<file path="src/rtl/id_ex_operand_stage_pkg.sv">
// Shared types for the ID/EX operand stage: widths, stage-state encoding,
// operand forward-select encoding and the registered EX field bundle.
package id_ex_operand_stage_pkg;

  localparam int XLEN      = 32;
  localparam int RA_W      = 5;
  localparam int CNT_W_DEF = 16;

  typedef enum logic [1:0] {
    ST_EMPTY  = 2'd0,
    ST_LIVE   = 2'd1,
    ST_BUBBLE = 2'd2
  } stage_state_e;

  typedef enum logic [1:0] {
    FWD_RF  = 2'd0,
    FWD_EXM = 2'd1,
    FWD_WB  = 2'd2
  } fwd_sel_e;

  typedef struct packed {
    logic [XLEN-1:0] pc;
    logic [XLEN-1:0] imm;
    logic [XLEN-1:0] rs1_data;
    logic [XLEN-1:0] rs2_data;
    logic [RA_W-1:0] rs1_addr;
    logic [RA_W-1:0] rs2_addr;
    logic [RA_W-1:0] rd_addr;
    logic            src1_pc;
    logic            src2_imm;
    logic [2:0]      alu_select;
    logic            alu_rotate;
    logic            mem_read;
    logic            mem_write;
    logic            reg_write;
  } ex_fields_t;

  // A producer can only forward to a non-x0 source it actually writes.
  function automatic logic fwd_hit(input logic            we,
                                   input logic [RA_W-1:0] rd,
                                   input logic [RA_W-1:0] rs);
    return we && (rd == rs) && (rs != '0);
  endfunction

endpackage

</file>
<file path="src/rtl/id_ex_operand_stage_operand_forward_mux.sv">
// Selects one source operand from EX/MEM, MEM/WB or register-file data;
// the younger EX/MEM result wins when both later stages match.
module operand_forward_mux
  import id_ex_operand_stage_pkg::*;
(
  input  logic [RA_W-1:0] rs_addr,
  input  logic [XLEN-1:0] rf_data,
  input  logic            exm_reg_write,
  input  logic [RA_W-1:0] exm_rd_addr,
  input  logic [XLEN-1:0] exm_result,
  input  logic            wb_reg_write,
  input  logic [RA_W-1:0] wb_rd_addr,
  input  logic [XLEN-1:0] wb_result,
  output logic [XLEN-1:0] fwd_data
);

  fwd_sel_e sel;

  always_comb begin
    // NOTE: default assignment first so no path leaves sel unassigned (no latch).
    sel = FWD_RF;
    if (fwd_hit(exm_reg_write, exm_rd_addr, rs_addr)) begin
      sel = FWD_EXM;
    end else if (fwd_hit(wb_reg_write, wb_rd_addr, rs_addr)) begin
      sel = FWD_WB;
    end
  end

  always_comb begin
    fwd_data = rf_data;
    case (sel)
      FWD_EXM: fwd_data = exm_result;
      FWD_WB:  fwd_data = wb_result;
      default: fwd_data = rf_data;
    endcase
  end

endmodule

</file>
<file path="src/rtl/id_ex_operand_stage.sv">
// ID/EX pipeline register feeding the integer ALU: registers decoded fields,
// forwards from EX/MEM and MEM/WB, and inserts one bubble per load-use hazard.
module id_ex_operand_stage
  import id_ex_operand_stage_pkg::*;
#(
  parameter int CNT_W = CNT_W_DEF
) (
  input  logic             CLK,
  input  logic             RESET,
  input  logic             id_valid,
  output logic             id_ready,
  input  logic [XLEN-1:0]  id_pc,
  input  logic [XLEN-1:0]  id_imm,
  input  logic [XLEN-1:0]  id_rs1_data,
  input  logic [XLEN-1:0]  id_rs2_data,
  input  logic [RA_W-1:0]  id_rs1_addr,
  input  logic [RA_W-1:0]  id_rs2_addr,
  input  logic [RA_W-1:0]  id_rd_addr,
  input  logic             id_uses_rs1,
  input  logic             id_uses_rs2,
  input  logic             id_src1_pc,
  input  logic             id_src2_imm,
  input  logic [2:0]       id_alu_select,
  input  logic             id_alu_rotate,
  input  logic             id_mem_read,
  input  logic             id_mem_write,
  input  logic             id_reg_write,
  input  logic             flush,
  input  logic             stall_in,
  input  logic [RA_W-1:0]  exm_rd_addr,
  input  logic             exm_reg_write,
  input  logic [XLEN-1:0]  exm_result,
  input  logic [RA_W-1:0]  wb_rd_addr,
  input  logic             wb_reg_write,
  input  logic [XLEN-1:0]  wb_result,
  output logic             ex_valid,
  output logic [XLEN-1:0]  alu_data1,
  output logic [XLEN-1:0]  alu_data2,
  output logic [2:0]       alu_select,
  output logic             alu_rotate,
  output logic [XLEN-1:0]  ex_store_data,
  output logic [RA_W-1:0]  ex_rd_addr,
  output logic             ex_reg_write,
  output logic             ex_mem_read,
  output logic             ex_mem_write,
  output logic [CNT_W-1:0] bubble_count
);

  stage_state_e     state_q, state_d;
  ex_fields_t       ex_q, id_fields;
  logic [CNT_W-1:0] bubble_q;
  logic             hazard, transfer;
  logic [XLEN-1:0]  fwd_rs1, fwd_rs2;

  assign id_fields = '{
    pc:         id_pc,
    imm:        id_imm,
    rs1_data:   id_rs1_data,
    rs2_data:   id_rs2_data,
    rs1_addr:   id_rs1_addr,
    rs2_addr:   id_rs2_addr,
    rd_addr:    id_rd_addr,
    src1_pc:    id_src1_pc,
    src2_imm:   id_src2_imm,
    alu_select: id_alu_select,
    alu_rotate: id_alu_rotate,
    mem_read:   id_mem_read,
    mem_write:  id_mem_write,
    reg_write:  id_reg_write
  };

  // A load in EX cannot forward its data yet, so a dependent ID instruction waits.
  assign hazard = ex_valid && ex_q.mem_read && (ex_q.rd_addr != '0) && id_valid &&
                  ((id_uses_rs1 && (id_rs1_addr == ex_q.rd_addr)) ||
                   (id_uses_rs2 && (id_rs2_addr == ex_q.rd_addr)));

  assign id_ready = !RESET && !stall_in && !hazard;
  assign transfer = id_valid && id_ready;

  always_ff @(posedge CLK) begin
    // NOTE: non-blocking in always_ff so every register samples pre-edge values.
    if (RESET) begin
      state_q <= ST_EMPTY;
    end else begin
      state_q <= state_d;
    end
  end

  always_comb begin
    state_d = state_q;
    if (flush) begin
      state_d = ST_EMPTY;
    end else if (stall_in) begin
      state_d = state_q;
    end else if (hazard) begin
      state_d = ST_BUBBLE;
    end else if (id_valid) begin
      state_d = ST_LIVE;
    end else begin
      state_d = ST_EMPTY;
    end
  end

  always_comb begin
    ex_valid     = (state_q == ST_LIVE);
    ex_reg_write = ex_valid && ex_q.reg_write;
    ex_mem_read  = ex_valid && ex_q.mem_read;
    ex_mem_write = ex_valid && ex_q.mem_write;
  end

  // Fields only load on a real transfer, so bubbles and flushes leave the
  // previous operands visible while the control strobes read zero.
  always_ff @(posedge CLK) begin
    // NOTE: operand registers are reset too, so outputs read zero after RESET rather than stale data.
    if (RESET) begin
      ex_q <= '0;
    end else if (!flush && transfer) begin
      ex_q <= id_fields;
    end
  end

  always_ff @(posedge CLK) begin
    if (RESET) begin
      bubble_q <= '0;
    end else if (!flush && !stall_in && hazard && (bubble_q != '1)) begin
      bubble_q <= bubble_q + CNT_W'(1);
    end
  end

  operand_forward_mux u_fwd_rs1 (
    .rs_addr       (ex_q.rs1_addr),
    .rf_data       (ex_q.rs1_data),
    .exm_reg_write (exm_reg_write),
    .exm_rd_addr   (exm_rd_addr),
    .exm_result    (exm_result),
    .wb_reg_write  (wb_reg_write),
    .wb_rd_addr    (wb_rd_addr),
    .wb_result     (wb_result),
    .fwd_data      (fwd_rs1)
  );

  operand_forward_mux u_fwd_rs2 (
    .rs_addr       (ex_q.rs2_addr),
    .rf_data       (ex_q.rs2_data),
    .exm_reg_write (exm_reg_write),
    .exm_rd_addr   (exm_rd_addr),
    .exm_result    (exm_result),
    .wb_reg_write  (wb_reg_write),
    .wb_rd_addr    (wb_rd_addr),
    .wb_result     (wb_result),
    .fwd_data      (fwd_rs2)
  );

  assign alu_data1     = ex_q.src1_pc  ? ex_q.pc  : fwd_rs1;
  assign alu_data2     = ex_q.src2_imm ? ex_q.imm : fwd_rs2;
  assign ex_store_data = fwd_rs2;
  assign alu_select    = ex_q.alu_select;
  assign alu_rotate    = ex_q.alu_rotate;
  assign ex_rd_addr    = ex_q.rd_addr;
  assign bubble_count  = bubble_q;

endmodule
</file>
<file path="config.mk">
export PLATFORM = ihp-sg13g2
export DESIGN_NAME = id_ex_operand_stage
export DESIGN_NICKNAME = d
export VERILOG_FILES = /design/src/rtl/id_ex_operand_stage_pkg.sv /design/src/rtl/id_ex_operand_stage_operand_forward_mux.sv /design/src/rtl/id_ex_operand_stage.sv
export SDC_FILE = /design/constraint.sdc
export NUM_CORES = 1
export LEC_CHECK = 0
export BUFFER_PORTS_ARGS = -buffer_cell sg13g2_buf_2
export CAP_MARGIN = 20
export CORE_ASPECT_RATIO = 0.75
export CORE_UTILIZATION = 50
export CTS_BUF_LIST = sg13g2_buf_4 sg13g2_buf_8 sg13g2_buf_16
export CTS_CLUSTER_DIAMETER = 150
export DETAILED_ROUTE_END_ITERATION = 7
export PLACE_DENSITY = 0.77
export SYNTH_ARGS = -nofsm -noshare
export SYNTH_HDL_FRONTEND = slang
export SYNTH_HIERARCHICAL = 1
export SYNTH_SLANG_ARGS = --single-unit
</file>
<file path="constraint.sdc">
create_clock -name CLK -period 1.5 [get_ports CLK]
set_clock_uncertainty 0.1 [all_clocks]
set_input_delay 0.3 -clock CLK [delete_from_list [all_inputs] [get_ports CLK]]
set_output_delay 0.3 -clock CLK [all_outputs]
set_load 0.005 [all_outputs]
</file>
==> results.txt, run 1 <==
Initial antenna violation count: 0
Hold Crit Endpoint: ex_q[73]
Most frequent cell after synthesis: a22oi_1
Most used DFF post-synth: dfrbpq_1
Clk buf depth: 3
Required @ worst endpoint: 1.10 ns
Syn. warnings: 5
Metal2 Usage GRT: 39.46%
Clock latency at the later pin of the worst-skew pair: 0.38 ns
Row count: 52
DP Area: 34,500 um2
Vias: 19,200
Slew @ Worst Pin: 0.2691 ns
GR peak layer: Metal2
Worst R2R Start: ex_rd_addr[4]
Type of destination of the critical path: primary output
Final HPWL DP: 74,250 um
Final Total Pwr: 14.18 mW
Critical-path top delay cell: nor4_2
Setup TNS Final: -79.43 ns
Antenna Nets Post-Route: 0
Post-synthesis compound-gate area fraction: 14.88%
Initial drt markers: 2,281
Non-filler cells, final: 2,873
Syn Area/Cell: 13.60 um2
Worst hold start: id_rs1_data[17]
# diodes: 0
Sequential area share after synthesis: 30.79%
Crit start category: register
Routed Wire Length: 94,350 um
WP buf/inv: 4
Starting density of the core: 51.31%
DRT Pass-1 Iters: 7
Die area: 71,800 um2
Tapcell count: 0
Synth area leaders: dfrbpq_1 (31%), a22oi_1 (11%), nand3b_1 (7.1%)
Crit Path Category: register to primary output
Critical path depth: 9
Final worst slack: -0.7180 ns
Max H-tree Level: 5
Pwr/cell area: 366.0 nW/um2
Via/cell ratio: 6.684
Crit path cell chain: xor2_1, nor4_2, buf_8, and2_2, buf_2, a22oi_1, buf_2, mux2_1, buf_2
Mux share of post-synthesis cell area: 5.232%
Gr ovfl total: 0
Layout cell share with drive strength beyond 1: 32.06%
Largest family of logic cells by synthesized area: simple AND/OR/NAND/NOR gates
Hold Vio Cnt, Final: 0
DRC violations left: 0
GR Util All Layers: 15.96%
R2R depth: 14
Pre-CTS setup slack: -0.4722 ns
Metal2 WL: 44,040 um
Clock root cell: buf_8
Area leader, netlist: dfrbpq_1
XOR/XNOR Fraction of Synth Area: 1.395%
Max Clk Rate: 450.9 MHz
Failing checks: fanout limit, setup timing
Top delay family on crit path: buffers and inverters
Final period util: 147.9%
Max FO, Critical Path: 5
Synth Instances: 1,990
Cell mode on critical path: buf_2
Slowest stage delay, CP: 0.25 ns
Status: complete, but fails checks
Min Tclk post-route: 2.218 ns
Synth cell types: 35
RSZ-0062 raised after global routing: true
Core Area: 52,740 um2
Max-cap violations: 0
I/O pins: 361
First-pass GRT wire length: 131,900 um
Reg clk slew, reported paths: 0.03 ns
Hold slack: 0.08460 ns
Die H: 236.5 um
Final Net Count: 3,100
Critical path arrival: 1.82 ns
Metal4 wire len: 11,240 um
Avg WL per Cell: 32.84 um
Max-fanout violation count: 1
GP Congestion: 0.6349
TritonCTS clock tree: done
Worst vdd ir: 0.01208 V
Vias in the first global route: 17,820
Static Leak: 1240 nW
Yosys top cell area share: 30.79%
Placed cells: 2,771
Hold path depth: 4
Port-buffer cells: 360
Slew margin rel.: 89.27%
Reg2reg setup slack: -0.24 ns
Metal4 GRT Util: 2.099%
Routed wl Metal3: 38,430 um
Largest net degree at the start of global routing: 17
Pins Over Slew Limit: 0
Clock buffer count from CTS: 49
Clock Sinks: 170
Top cells by count, synth: a22oi_1 (280), nand2_1 (224), dfrbpq_1 (170)
Simple-Gate Fraction of Synth Area: 36.70%
Synth Register Bits: 170
Post-layout util: 73.43%
Finish-stage setup viols: 224
Design Area, Final: 38,730 um2
Metal3 Track Usage GR: 24.22%
Worst min path class: input port to register
R2R Path End: ex_q[127]
Die W: 303.6 um
P&R area growth vs syn: 43.12%
Synth Cell Area: 27,060 um2
how the worst max path moves through the flow:
stage / start / slack, ns / to
5_1_grt: ex_q[17] / -0.78 / alu_data2[24]
4_1_cts: ex_q[14] / -0.66 / alu_data2[3]
3_5_place_dp: exm_rd_addr[1] / -0.47 / alu_data1[10]
2_1_floorplan: wb_rd_addr[0] / -0.11 / alu_data2[30]
3_3_place_gp: exm_rd_addr[3] / -0.42 / alu_data2[21]
6_report: ex_q[14] / -0.72 / alu_data2[27]
kinds of logic after synthesis:
kind of cell | count (synthesis)
XOR/XNOR | 26
other | 1
buffers and inverters | 373
AND/OR/NAND/NOR | 982
AO/OA/AOI/OAI | 360
multiplexers | 78
flip-flops | 170
report_power, final:
group	switching [mW]	total, mW	internal [mW]
Sequential	0.121	6.58	6.46
Clock	1.65	4.84	3.19
Combinational	1.32	2.76	1.43
Total	3.10	14.2	11.1
flip-flops by register name, indices dropped and copies added, names as in the netlist:
register / flops
state_q: 2
ex_q: 143
alu_rotate: 1
ex_rd_addr: 5
alu_select: 3
bubble_count: 16
layer usage:
metal	vias up	share of wire (%)
Metal5	-	0.68
Metal4	79	12
Metal3	1444	41
Metal2	8874	47
Metal1	8806	-
what timing repair did:
item	4_1_cts	5_1_grt
setup buffers	26	19
endpoints found under the setup margin	219	219
resized for setup	112	153
endpoints found under the hold margin	1	0
pin swaps	77	91
hold buffers	2	0
layout make-up:
class,count,area (um2)
clock buffers,49,1504
clock inverters,10,54.43
fillers,2295,14010
inverters,144,785.6
multi-input cells,1446,16040
flip-flops and latches,170,8355
tie cells,170,1234
repair buffers,884,10760
placed cells by master (no fill, tap or decap), types with 5 or more instances in the layout:
master / n
a21o_1: 65
a22oi_1: 280
and2_1: 5
and3_1: 8
and3_2: 143
buf_1: 223
buf_16: 51
buf_2: 466
buf_4: 48
buf_8: 143
dfrbpq_1: 155
dfrbpq_2: 15
inv_1: 153
mux2_1: 76
nand2_1: 224
nand3_1: 157
nand3b_1: 152
nor2_1: 22
nor2b_1: 161
nor3_2: 8
nor4_1: 43
nor4_2: 36
or2_1: 6
tiehi: 170
xor2_1: 24
worst reg2reg max path, stage delays in order, from the launching register on:
cell	delay, ns
dfrbpq_2	0.20
xor2_1	0.11
nor4_2	0.15
a22oi_1	0.14
buf_8	0.12
buf_8	0.07
buf_8	0.07
buf_8	0.07
buf_16	0.08
buf_16	0.09
buf_16	0.09
buf_8	0.08
buf_16	0.07
nand3b_1	0.10
nand3_1	0.07
Note: power is estimated with default switching activity, not from simulation.
==> inputs of run 2 (changes only) <==
- REMOVE_ABC_BUFFERS: default -> 1
==> run 2 against run 1 <==
Compared with the run above: worst setup slack worse by 0.022 ns; via count grew 2.3%; final cell count increased by 1.9%; critical endpoint is now alu_data2[18]; total power grew 1.9%; cell area increased by 5.7%; the flow still finishes with violations (fanout limit, setup timing); sequential share of layout area is 1.2 points lower; highest routed layer unchanged; die area unchanged; largest cell class unchanged; core utilization rose by 4.2 points; non-clock buffer count increased by 54.
==> results.txt, run 2 (synthesized netlist as in run 1, its figures left out) <==
Status: complete, but fails checks
Failing checks: fanout limit, setup timing
GP Congestion: 0.6113
Pins Over Slew Limit: 0
Vias: 19,650
DP Area: 35,360 um2
Final Net Count: 3,154
Core Area: 52,740 um2
Pre-CTS setup slack: -0.5337 ns
Port-buffer cells: 360
Max FFs per register: 143
Final worst slack: -0.7405 ns
Clock root cell: buf_8
Clock Sinks: 170
Antenna Nets Post-Route: 0
Layout cell share with drive strength beyond 1: 33.45%
Tapcell count: 0
Hold Vio Cnt, Final: 0
Max FO, Critical Path: 6
Hold-fix buffers at CTS: 0
TritonCTS clock tree: done
Min Tclk post-route: 2.240 ns
Worst min path class: input port to register
First-pass GRT wire length: 129,700 um
Vias in the first global route: 17,720
Slew margin rel.: 89.95%
Pwr/cell area: 352.6 nW/um2
Row count: 52
Initial drt markers: 2,155
Setup TNS Final: -100.33 ns
Largest reg by FF count: ex_q
RSZ-0062 raised after global routing: true
DRC violations left: 0
Max Clk Rate: 446.3 MHz
Die W: 303.6 um
Initial antenna violation count: 0
Die area: 71,800 um2
Starting density of the core: 51.31%
Avg WL per Cell: 33.25 um
Largest net degree at the start of global routing: 17
Max-fanout violation count: 1
Max-cap violations: 0
Required @ worst endpoint: 1.10 ns
Clock buffer count from CTS: 49
Reg2reg setup slack: -0.41 ns
Most common cell after layout, fill and taps aside: buf_2
Static Leak: 1188 nW
Design Area, Final: 40,950 um2
Final period util: 149.4%
Reg clk slew, reported paths: 0.03 ns
Slew @ Worst Pin: 0.2520 ns
Final HPWL DP: 70,220 um
Type of destination of the critical path: primary output
I/O pins: 361
Clock latency at the later pin of the worst-skew pair: 0.38 ns
Routed Wire Length: 97,310 um
GR Util All Layers: 15.46%
Die H: 236.5 um
Via/cell ratio: 6.715
DRT Pass-1 Iters: 5
Critical path arrival: 1.84 ns
Max H-tree Level: 5
Crit start category: register
Crit Path Category: register to primary output
Clk buf depth: 3
# diodes: 0
Finish-stage setup viols: 252
Worst vdd ir: 0.01605 V
Most frequent cells in the layout: buf_2 (451), a22oi_1 (280), buf_1 (229), nand2_1 (211), tiehi (170)
Gr ovfl total: 0
P&R area growth vs syn: 51.34%
run 2: changes by cell type in the layout (fill, tap and decap cells not counted), moves of 6 or more:
cell     change
buf_1        +6
buf_2       -15
nand2_1     -13
buf_8       +22
buf_16      +39
nand2_2     +13
run 2: path summary, 6_finish.rpt:
check | to | startpoint | depth (start not counted)
max | alu_data2[18] | ex_q[15] | 9
min | state_q[1] | flush | 4
max reg2reg | ex_q[17] | ex_rd_addr[3] | 15
min reg2reg | state_q[1] | state_q[1] | 2
run 2: routing by layer:
metal   GRT usage [%]  wire, um
Metal2          37.49     45270
Metal3          24.95     41460
Metal4         0.8945     10360
Metal5              0       218
run 2: cell type report:
cell class | instances | area [um2]
Timing Repair Buffer | 938 | 12980
Tie cell | 170 | 1234
Clock inverter | 10 | 54.43
Clock buffer | 49 | 1504
Inverter | 144 | 785.6
Sequential cell | 170 | 8355
Multi-Input combinational cell | 1446 | 16040
Fill cell | 1993 | 11790
run 2: repair_timing:
item / CTS / global route
pin swaps: 59 / 202
endpoints found under the hold margin: 0 / 0
setup buffers: 16 / 53
endpoints found under the setup margin: 261 / 261
gates resized for setup: 93 / 246
cloned: 0 / 0
run 2: worst max-delay path: stages (launching register included):
cell      delay, ns
dfrbpq_2       0.22
buf_8          0.09
xor2_1         0.14
buf_2          0.15
buf_4          0.11
nor4_1         0.20
a22oi_1        0.14
a22oi_1        0.18
mux2_1         0.15
buf_2          0.08
run 2: power by group:
group	switching, mW	total [mW]	internal [mW]
logic	1.37	2.97	1.59
clock network	1.72	4.90	3.19
registers	0.111	6.57	6.46
total	3.20	14.4	11.2
run 2: through the flow:
stage	instances	util, %	power (mW)	hold WS (ns)
6_report	2927	77.65	14.44	0.09379
5_1_grt	2927	77.65	14.79	0.07209
4_1_cts	2876	71.74	13.89	0.01122
3_3_place_gp	2801	67.03	8.890	0.1952
3_5_place_dp	2802	67.04	8.965	0.1903
2_1_floorplan	1930	-	7.816	0.1735
==> inputs of run 3 (changes only) <==
- SKIP_LAST_GASP: default -> 1
==> run 3 against run 2 <==
Compared with the run above: the flow still finishes with violations (fanout limit, setup timing); via count decreased by 1.6%; flip-flop and latch count unchanged; routed wire length decreased by 2.7%; largest power group unchanged; sequential share of layout area increased by 0.15 points; die area unchanged; hold slack got worse by 0.011 ns; sequential power about the same; clock power about the same; first-iteration DRC count decreased by 7.0%; register-to-register slack about the same; critical path type unchanged; final cell count decreased by 0.10%.
==> results.txt, run 3 (synthesized netlist as in run 1, its figures left out) <==
Type of destination of the critical path: primary output
Pins Over Slew Limit: 0
Metal4 wire len: 8741 um
Max FO, Critical Path: 5
Port-buffer cells: 360
Max-cap violations: 0
Hold Vio Cnt, Final: 0
Initial antenna violation count: 0
Clock Sinks: 170
Area of the multi-input gates: 15,970 um2
Hold-fix buffers at CTS: 0
Via/cell ratio: 6.617
DRT Pass-1 Iters: 7
Pre-CTS setup slack: -0.5337 ns
Die H: 236.5 um
Status: complete, but fails checks
Max-fanout violation count: 1
Max H-tree Level: 5
Avg WL per Cell: 32.37 um
Pwr/cell area: 353.1 nW/um2
Min Tclk post-route: 2.221 ns
Final period util: 148.0%
RSZ-0062 raised after global routing: true
# diodes: 0
Vias: 19,350
Slew @ Worst Pin: 0.2915 ns
Required @ worst endpoint: 1.10 ns
Max FFs per register: 143
GR Util All Layers: 15.45%
Max Clk Rate: 450.3 MHz
Crit Path Category: register to primary output
Metal2 WL: 44,590 um
Gr ovfl total: 0
Row count: 52
Reg clk slew, reported paths: 0.03 ns
Die W: 303.6 um
Routed Wire Length: 94,640 um
Finish-stage setup viols: 261
Setup TNS Final: -100.71 ns
Clock latency at the later pin of the worst-skew pair: 0.38 ns
Most frequent cells in the layout: buf_2 (455), a22oi_1 (280), buf_1 (229), nand2_1 (212), tiehi (170)
Clock buffer count from CTS: 49
Clk buf depth: 3
Routed wl Metal3: 40,850 um
First-pass GRT wire length: 129,600 um
Filler cell count: 2,032
Static Leak: 1197 nW
Tapcell count: 0
Failing checks: fanout limit, setup timing
Final worst slack: -0.7207 ns
Critical path arrival: 1.82 ns
Core Area: 52,740 um2
Clock root cell: buf_8
Vias in the first global route: 17,690
Antenna Nets Post-Route: 0
DRC violations left: 0
Worst vdd ir: 0.01615 V
Die area: 71,800 um2
Initial drt markers: 2,004
Most common cell after layout, fill and taps aside: buf_2
Layout cell share with drive strength beyond 1: 33.14%
I/O pins: 361
Largest reg by FF count: ex_q
FF/Latch Area: 8355 um2
P&R area growth vs syn: 50.26%
Final HPWL DP: 70,220 um
Crit start category: register
Final Net Count: 3,151
Slew margin rel.: 88.37%
Largest net degree at the start of global routing: 17
TritonCTS clock tree: done
Starting density of the core: 51.31%
GP Congestion: 0.6113
Worst min path class: input port to register
run 3: what timing repair did:
action,4_1_cts,5_1_grt
setup endpoints to repair,261,261
setup buffers,16,50
pin swaps,58,191
resized for setup,87,235
run 3: per-stage QoR:
stage / total power, mW / instances / utilization, % / cell area, um2 / hold slack (ns)
after floorplan: 7.816 / 1930 / - / 26100 / 0.1735
after global placement: 8.890 / 2801 / 67.03 / 35350 / 0.1952
after detailed placement: 8.965 / 2802 / 67.04 / 35360 / 0.1903
after CTS: 13.88 / 2876 / 71.60 / 37760 / 0.01122
after global routing: 14.71 / 2924 / 77.10 / 40660 / 0.05961
final: 14.36 / 2924 / 77.10 / 40660 / 0.08308
run 3: path summary, 6_finish.rpt:
kind	startpoint	endpoint	slack [ns]	cells past startpoint
setup / recovery	ex_q[17]	alu_data2[20]	-0.72	11
hold / removal	id_mem_read	ex_q[2]	0.08	3
setup reg to reg	ex_rd_addr[4]	ex_q[17]	-0.41	15
hold reg to reg	state_q[1]	state_q[1]	0.23	2
run 3: layer usage:
metal   global-route usage, %  part of all wire, %
Metal2                  37.55                   47
Metal3                  24.92                   43
Metal4                 0.8276                  9.2
Metal5                      0                 0.50
run 3: area by class of cell:
| class | instances | area share (%) |
|---|---|---|
| clock buffers | 49 | 3.699 |
| clock inverters | 10 | 0.1339 |
| inverters | 144 | 1.932 |
| multi-input cells | 1446 | 39.28 |
| flip-flops and latches | 170 | 20.55 |
| tie cells | 170 | 3.034 |
| repair buffers | 935 | 31.37 |
run 3: critical path: stages, from the launching register on:
cell and delay (ns):
dfrbpq_2 0.21, buf_2 0.10, inv_1 0.05, a221oi_1 0.18
buf_2 0.16, buf_8 0.11, buf_1 0.08, buf_2 0.09
a21o_1 0.10, a22oi_1 0.11, mux2_1 0.15, buf_2 0.09
run 3: power by group:
group	internal, mW	switching (mW)	total, mW
Combinational	1.57	1.34	2.91
Clock	3.19	1.69	4.88
Sequential	6.46	0.110	6.57
